===== config.mk =====
export PLATFORM = asap7
export DESIGN_NAME = alu_result_register
export DESIGN_NICKNAME = d
export VERILOG_FILES = /design/src/rtl/alu_pkg.sv /design/src/rtl/alu_result_register.sv
export SDC_FILE = /design/constraint.sdc
export NUM_CORES = 1
export LEC_CHECK = 0
export ABC_AREA = 1
export BUFFER_PORTS_ARGS = -buffer_cell BUFx4_ASAP7_75t_R
export CORE_AREA = 1 1 7.4 7.6
export CORNER = TC
export CTS_CLUSTER_DIAMETER = 50
export DETAILED_ROUTE_END_ITERATION = 10
export DIE_AREA = 0 0 8.4 8.6
export PLACE_DENSITY = 0.8
export REMOVE_ABC_BUFFERS = 1
export SLEW_MARGIN = 20
export SYNTH_ARGS = -nofsm -noshare
export SYNTH_HDL_FRONTEND = slang
export SYNTH_SLANG_ARGS = --single-unit

===== constraint.sdc =====
# times in ps, capacitances in fF
create_clock -name clk_IN -period 340 [get_ports clk_IN]
set_input_delay 68 -clock clk_IN [delete_from_list [all_inputs] [get_ports clk_IN]]
set_output_delay 68 -clock clk_IN [all_outputs]
set_load 2 [all_outputs]

===== src/rtl/alu_pkg.sv =====
// Shared types and constants for the ALU result-side logic.
package alu_pkg;

  typedef enum logic [1:0] {
    IDLE  = 2'd0,
    HOLD  = 2'd1,
    FIXUP = 2'd2
  } alu_result_state_t;

  localparam int ALU_DATA_WIDTH        = 8;
  localparam int FIXUP_TIMEOUT_DEFAULT = 4;

endpackage


===== src/rtl/alu_result_register.sv =====
// ALU output hold register: captures adder result/carry/overflow, drives the
// system and ADL buses on request, and tracks indexed-address page crossings.
module alu_result_register
  import alu_pkg::*;
#(
  parameter int DATA_WIDTH    = ALU_DATA_WIDTH,
  parameter int FIXUP_TIMEOUT = FIXUP_TIMEOUT_DEFAULT
) (
  input  logic                  clk_IN,
  input  logic                  reset_N_IN,
  input  logic [DATA_WIDTH-1:0] aluResult_IN,
  input  logic                  carry_IN,
  input  logic                  overflow_IN,
  input  logic                  load_EN,
  input  logic                  addrMode_IN,
  input  logic                  clear_EN,
  input  logic                  systemBus_EN,
  input  logic                  adlBus_EN,
  input  logic                  pageCross_ACK,
  output logic [DATA_WIDTH-1:0] result_REG_OUT,
  output logic [DATA_WIDTH-1:0] systemBus_OUT,
  output logic                  systemBus_DRIVE,
  output logic [DATA_WIDTH-1:0] adlBus_OUT,
  output logic                  adlBus_DRIVE,
  output logic                  carry_OUT,
  output logic                  overflow_OUT,
  output logic                  valid_OUT,
  output logic                  pageCross_REQ,
  output logic                  loadDropped_OUT,
  output logic                  fixupTimeout_OUT
);

  localparam logic [7:0] TIMEOUT_LIMIT = 8'(FIXUP_TIMEOUT);

  alu_result_state_t     state_q, state_d;
  logic [DATA_WIDTH-1:0] result_q, result_d;
  logic                  carry_q, carry_d;
  logic                  overflow_q, overflow_d;
  logic [7:0]            cnt_q, cnt_d;
  logic                  drop_q, drop_d;
  logic                  tmo_q, tmo_d;
  logic                  capture;
  logic                  valid;

  always_ff @(posedge clk_IN or negedge reset_N_IN) begin
    if (!reset_N_IN) begin
      state_q    <= IDLE;
      result_q   <= '0;
      carry_q    <= 1'b0;
      overflow_q <= 1'b0;
      cnt_q      <= '0;
      drop_q     <= 1'b0;
      tmo_q      <= 1'b0;
    end else begin
      state_q    <= state_d;
      result_q   <= result_d;
      carry_q    <= carry_d;
      overflow_q <= overflow_d;
      cnt_q      <= cnt_d;
      drop_q     <= drop_d;
      tmo_q      <= tmo_d;
    end
  end

  always_comb begin
    state_d    = state_q;
    result_d   = result_q;
    carry_d    = carry_q;
    overflow_d = overflow_q;
    cnt_d      = cnt_q;
    drop_d     = drop_q;
    tmo_d      = tmo_q;
    capture    = 1'b0;
    if (clear_EN) begin
      // Clear invalidates but keeps the last result visible on result_REG_OUT.
      state_d = IDLE;
      cnt_d   = '0;
      drop_d  = 1'b0;
      tmo_d   = 1'b0;
    end else if (state_q == FIXUP) begin
      if (pageCross_ACK) begin
        state_d = HOLD;
        cnt_d   = '0;
        capture = load_EN;
      end else begin
        drop_d = drop_q | load_EN;
        if (cnt_q + 8'd1 == TIMEOUT_LIMIT) begin
          state_d = HOLD;
          cnt_d   = '0;
          tmo_d   = 1'b1;
        end else begin
          cnt_d = cnt_q + 8'd1;
        end
      end
    end else if (load_EN) begin
      capture = 1'b1;
    end
    if (capture) begin
      result_d   = aluResult_IN;
      carry_d    = carry_IN;
      overflow_d = overflow_IN;
      state_d    = (addrMode_IN & carry_IN) ? FIXUP : HOLD;
      cnt_d      = '0;
    end
  end

  // Bus drive is combinational so the held byte reaches the bus in the request cycle.
  always_comb begin
    valid            = (state_q != IDLE);
    valid_OUT        = valid;
    pageCross_REQ    = (state_q == FIXUP);
    result_REG_OUT   = result_q;
    carry_OUT        = carry_q;
    overflow_OUT     = overflow_q;
    loadDropped_OUT  = drop_q;
    fixupTimeout_OUT = tmo_q;
    systemBus_DRIVE  = systemBus_EN & valid;
    adlBus_DRIVE     = adlBus_EN & valid;
    systemBus_OUT    = systemBus_DRIVE ? result_q : '0;
    adlBus_OUT       = adlBus_DRIVE ? result_q : '0;
  end

endmodule


=== Yosys cells after proc, flatten, opt, wreduce, memory -nomap -nowiden ===
Index checks and enable logic that the tools add are counted.

* Word-level logic and storage cells: 47
* Flip-flop bits (word level): 22
* Input port bits: 18
* Output and inout port bits: 32

* Reduce and logical (&&, ||, !) cells: 8
* Muxes and demuxes: 24
* Equal/unequal tests: 3
* Add/subtract/negate cells: 1
* Bitwise gates (word level): 4

{| class="wikitable"
|+ Operators by type and width
! operator !! count
|-
| $mux 8 || 7
|-
| $mux 2 || 6
|-
| $mux 1 || 11
|-
| $add 8x1->8 const B || 1
|-
| $eq 8x3->1 const B || 1
|-
| $reduce_bool 2->1 || 3
|-
| $reduce_and 2->1 || 2
|-
| $reduce_bool 4->1 || 1
|-
| $and 1x1->1 || 3
|-
| $reduce_and 3->1 || 1
|-
| $reduce_bool 3->1 || 1
|-
| $eq 2x2->1 const B || 1
|-
| $ne 2x2->1 const B || 1
|-
| $or 1x1->1 || 1
|}

=== Logic depth before layout (Yosys ltp) ===
* Word-level depth: 7
* Gate-level depth with buffers: 9
* Depth with buffers taken out: 8

=== Least setup slack after synthesis ===
OpenSTA, ideal clock, no wires.

* Path type: register to output
* Start: register state_q[1]
* End: output port adlBus_OUT[0]
* Data arrival time: 194.9 ps
* Data required time: 272.0 ps
* Setup slack: 77.1 ps
* Buffers on the path: 1
* Cell stages (with the launch flop): 4
* Cell sequence: DFFASRHQNx1 -> NAND2x1 -> BUFx2 -> AND3x1

* Word-level cells in the longest chain between the ends: 3

{| class="wikitable"
|+ Ends and longest elaborated chain
! item !! RTL line !! RTL
|-
| start, declared || alu_result_register.sv:35 || <nowiki>alu_result_state_t state_q, state_d;</nowiki>
|-
| start signal, assigned || alu_result_register.sv:55 || <nowiki>state_q <= state_d;</nowiki>
|-
| $reduce_bool 2->1 || alu_result_register.sv:109 || <nowiki>valid = (state_q != IDLE);</nowiki>
|-
| via valid_OUT || alu_result_register.sv:27 || <nowiki>output logic valid_OUT,</nowiki>
|-
| $and 1x1->1 || alu_result_register.sv:118 || <nowiki>adlBus_DRIVE = adlBus_EN & valid;</nowiki>
|-
| $mux 8 || alu_result_register.sv:120 || <nowiki>adlBus_OUT = adlBus_DRIVE ? result_q : '0;</nowiki>
|-
| end, declared || alu_result_register.sv:23 || <nowiki>output logic [DATA_WIDTH-1:0] adlBus_OUT,</nowiki>
|}

The timed path passes the listed nets, and every way through them passes these cells.

=== Worst setup path after layout ===
* Start: register state_q[1]
* End: output port adlBus_OUT[2]

* Word-level cells in the longest chain between the ends: 3

{| class="wikitable"
|+ Ends and longest elaborated chain
! item !! RTL line
|-
| $reduce_bool 2->1 || alu_result_register.sv:109
|-
| $and 1x1->1 || alu_result_register.sv:118
|-
| $mux 8 || alu_result_register.sv:120
|}

No other way between the ends.

==> results_dict.tcl <==
set metrics [dict create \
    grt_start_max_net_pins 23 \
    yosysMostFrequentCell "AND3x1" \
    cts_tree "built" \
    die_area_um2 72.2 \
    die_h_um 8.60 \
    rows 24 \
    synthTopCellsByCount "27 x AND3x1, 26 x INVx1, 22 x DFFASRHQNx1, 15 x NAND2x1, 12 x AO21x1" \
    cts-hold-fix-buffers 0 \
    synth-xor-area-share_pct 2.43 \
    min_period_ps 318 \
    route.antenna.remaining_nets 0 \
    maxSlewHeadroom_pct 74.1 \
    worstRegToRegCells 8 \
    wl_per_cell_um 1.51 \
    synth_comb_area_leader "simple AND/OR/NAND/NOR gates" \
    crit_required_ps 272 \
    synth_fa_ha_area_share_pct 0 \
    clk_latency_ps 46 \
    clock_sinks 22 \
    synth-compound-area-share_pct 16.9 \
    htreeDepth 1 \
    syn_area_um2 20.4 \
    cts_buffers 3 \
    nNetsFinal 243 \
    fmax_mhz 3150 \
    ios 50 \
    fin_crit_sh_pct 93.4 \
    post-cts-setup-buffers 0 \
    synth_top_cell_area_share_pct 40.8 \
    cp.arrival_ps 250 \
    p_leak_nw 21.4 \
    port_buffers 49 \
    ys.flop_type "DFFASRHQNx1" \
    dp_cells 268 \
    hp-class "input pin to async pin" \
    vias 1613 \
    synth-simple-area-share_pct 30.2 \
    fill_cells 229 \
    routed_wl_um 409 \
    grt_pass1_vias 1524 \
    clockBufferDepth 2 \
    ys_ff_latch 22 \
    synth-seq-area-share_pct 40.8 \
    netlist_instances 157 \
    clk_pin_slew_ps 35 \
    dp_hpwl_um 335 \
    tightest_slew_ps 82.8 \
    setup_tns_ps 0 \
    rsz0062_at_grt "no" \
    yosysUniqueCellTypes 27 \
    route.m3.wl_um 186 \
    finalSetupViolCount 0 \
    grt_usage_pct 7.18 \
    overflow 0 \
    wl_m4_um 72 \
    async_flop_share_pct 100 \
    fp.coreArea_um2 41.3 \
    fin_cells 271 \
    finalWeightedCongestion 0.551 \
    start_util_pct 49.5 \
    slew_viol_final 0 \
    die_x_um 8.40 \
    grt_pass1_wl_um 659 \
    timing.rr.start "state_q[0]$_DFFE_PN0P_" \
    drc 0 \
    rr_endpoint "state_q[1]$_DFFE_PN0P_" \
    wl_m2_um 132 \
    powerDensity_mw_per_mm2 5580 \
    syn_area_per_cell_um2 0.130 \
    vdd_drop_max_mv 1.21 \
    multi_input_comb_area_um2 10.2 \
    syn2layout_area_growth_pct 34.0 \
    worstSetupPathType "flip-flop to primary output" \
    first_iter_violations 16 \
    viasPerCell 5.95 \
    start_kind "flip-flop" \
    yosys-top-cells-area "DFFASRHQNx1 41%, AND3x1 12%, NAND2x1 6.4%" \
    highest_layer "M5" \
    synth_area_leader_cell "DFFASRHQNx1" \
    final_hold_viol_count 0 \
    end_kind "primary output" \
    ctsRootBufferMaster "BUFx2" \
    total_power_mw 0.153 \
    maxCapViolCount 0 \
    dr.pass1.iters 4 \
    outcome "finished clean" \
    ys_warn_count 1 \
    ff2ff_setup_slack_ps 57 \
    drive_gt1_share_pct 31.8 \
    startpoint "state_q[1]$_DFFE_PN0P_" \
    layout.area.seq_um2 8.34 \
    antenna_cells 0 \
    clock-skew-final_ps 4.10 \
    cp_max_fo 19 \
]
## where the power goes
part / switching, mW / internal, mW
clock network: 0.0212 / 0.00926
registers: 0.00330 / 0.0591
logic: 0.0303 / 0.0295
## cells in the final DEF (no fill, tap or decap), drive strengths merged
| cell type | synthesis | routed |
|---|---|---|
| BUF | 8 | 53 |
| AND3 | 27 | 27 |
| INV | 27 | 27 |
| DFFASRHQN | 22 | 22 |
| TIEHI | 1 | 22 |
| NAND2 | 16 | 16 |
| AO21 | 12 | 12 |
| NOR2 | 10 | 10 |
| OAI21 | 7 | 7 |
| AND2 | 7 | 7 |
| AOI21 | 4 | 4 |
| NOR3 | 2 | 2 |
| AO32 | 2 | 2 |
| OAI22 | 2 | 2 |
| OA21 | 2 | 2 |
| XOR2 | 2 | 2 |
| OR3 | 1 | 1 |
| OA211 | 1 | 1 |
| NAND3 | 1 | 1 |
| AOI22 | 1 | 1 |
| AO22 | 1 | 1 |
| XNOR2 | 1 | 1 |
## registers in the layout (all words and copies together), names as in the netlist
register,count
cnt_q,8
result_REG_OUT,8
state_q,2
carry_OUT,1
fixupTimeout_OUT,1
loadDropped_OUT,1
overflow_OUT,1
## logic make-up (layout without fill, tap and decap cells)
kind of cell    count (synthesis)  count (layout)
compound gates                 32              32
simple gates                   64              64
other cells                     1              22
xor+xnor                        3               3
flops                          22              22
buf+inv                        35              80
## cell type report
type,instances,share of cell area (%)
tie,22,3.51
timing repair buffer,50,18.6
tap,48,5.11
clock buffer,3,0.798
sequential,22,30.4
inverter,27,4.42
multi-input combinational,99,37.1
## per-stage QoR
step / util [%] / area (µm²) / setup slack (ps) / hold slack [ps]
2_1_floorplan: - / 20.6 / 82.5 / 46.8
3_3_place_gp: 65.7 / 27.1 / 59.4 / 58.8
3_5_place_dp: 65.7 / 27.1 / 57.5 / 57.8
4_1_cts: 66.3 / 27.4 / 24.6 / 22.6
5_1_grt: 66.3 / 27.4 / 18.0 / 21.8
6_report: 66.3 / 27.4 / 22.4 / 23.0
## timing repair
| action | 4_1_cts | 5_1_grt |
|---|---|---|
| gates resized for setup | 1 | 0 |
| endpoints found under the hold margin | 0 | 0 |
| setup endpoints to repair | 4 | 0 |
## critical path, cell delays in order (launching register included)
cell and delay (ps):
DFFASRHQNx1 87, NAND2x2 49, AND3x1 37, BUFx4 26
## worst max path at each step
| stage | end | depth (start not counted) |
|---|---|---|
| after CTS | adlBus_OUT[2] | 3 |
| after detailed placement | adlBus_OUT[2] | 3 |
| final | adlBus_OUT[2] | 3 |
| after global routing | adlBus_OUT[3] | 3 |
| after global placement | systemBus_OUT[3] | 3 |
| after floorplan | adlBus_OUT[0] | 2 |
## per-layer routing
layer  GRT usage, %  up-vias
M4             5.92       23
M7                0        -
M1                -      615
M3             13.0      105
M6                0        0
M5             2.63        0
M2             14.1      870
Note: power is estimated with default switching activity, not from simulation.
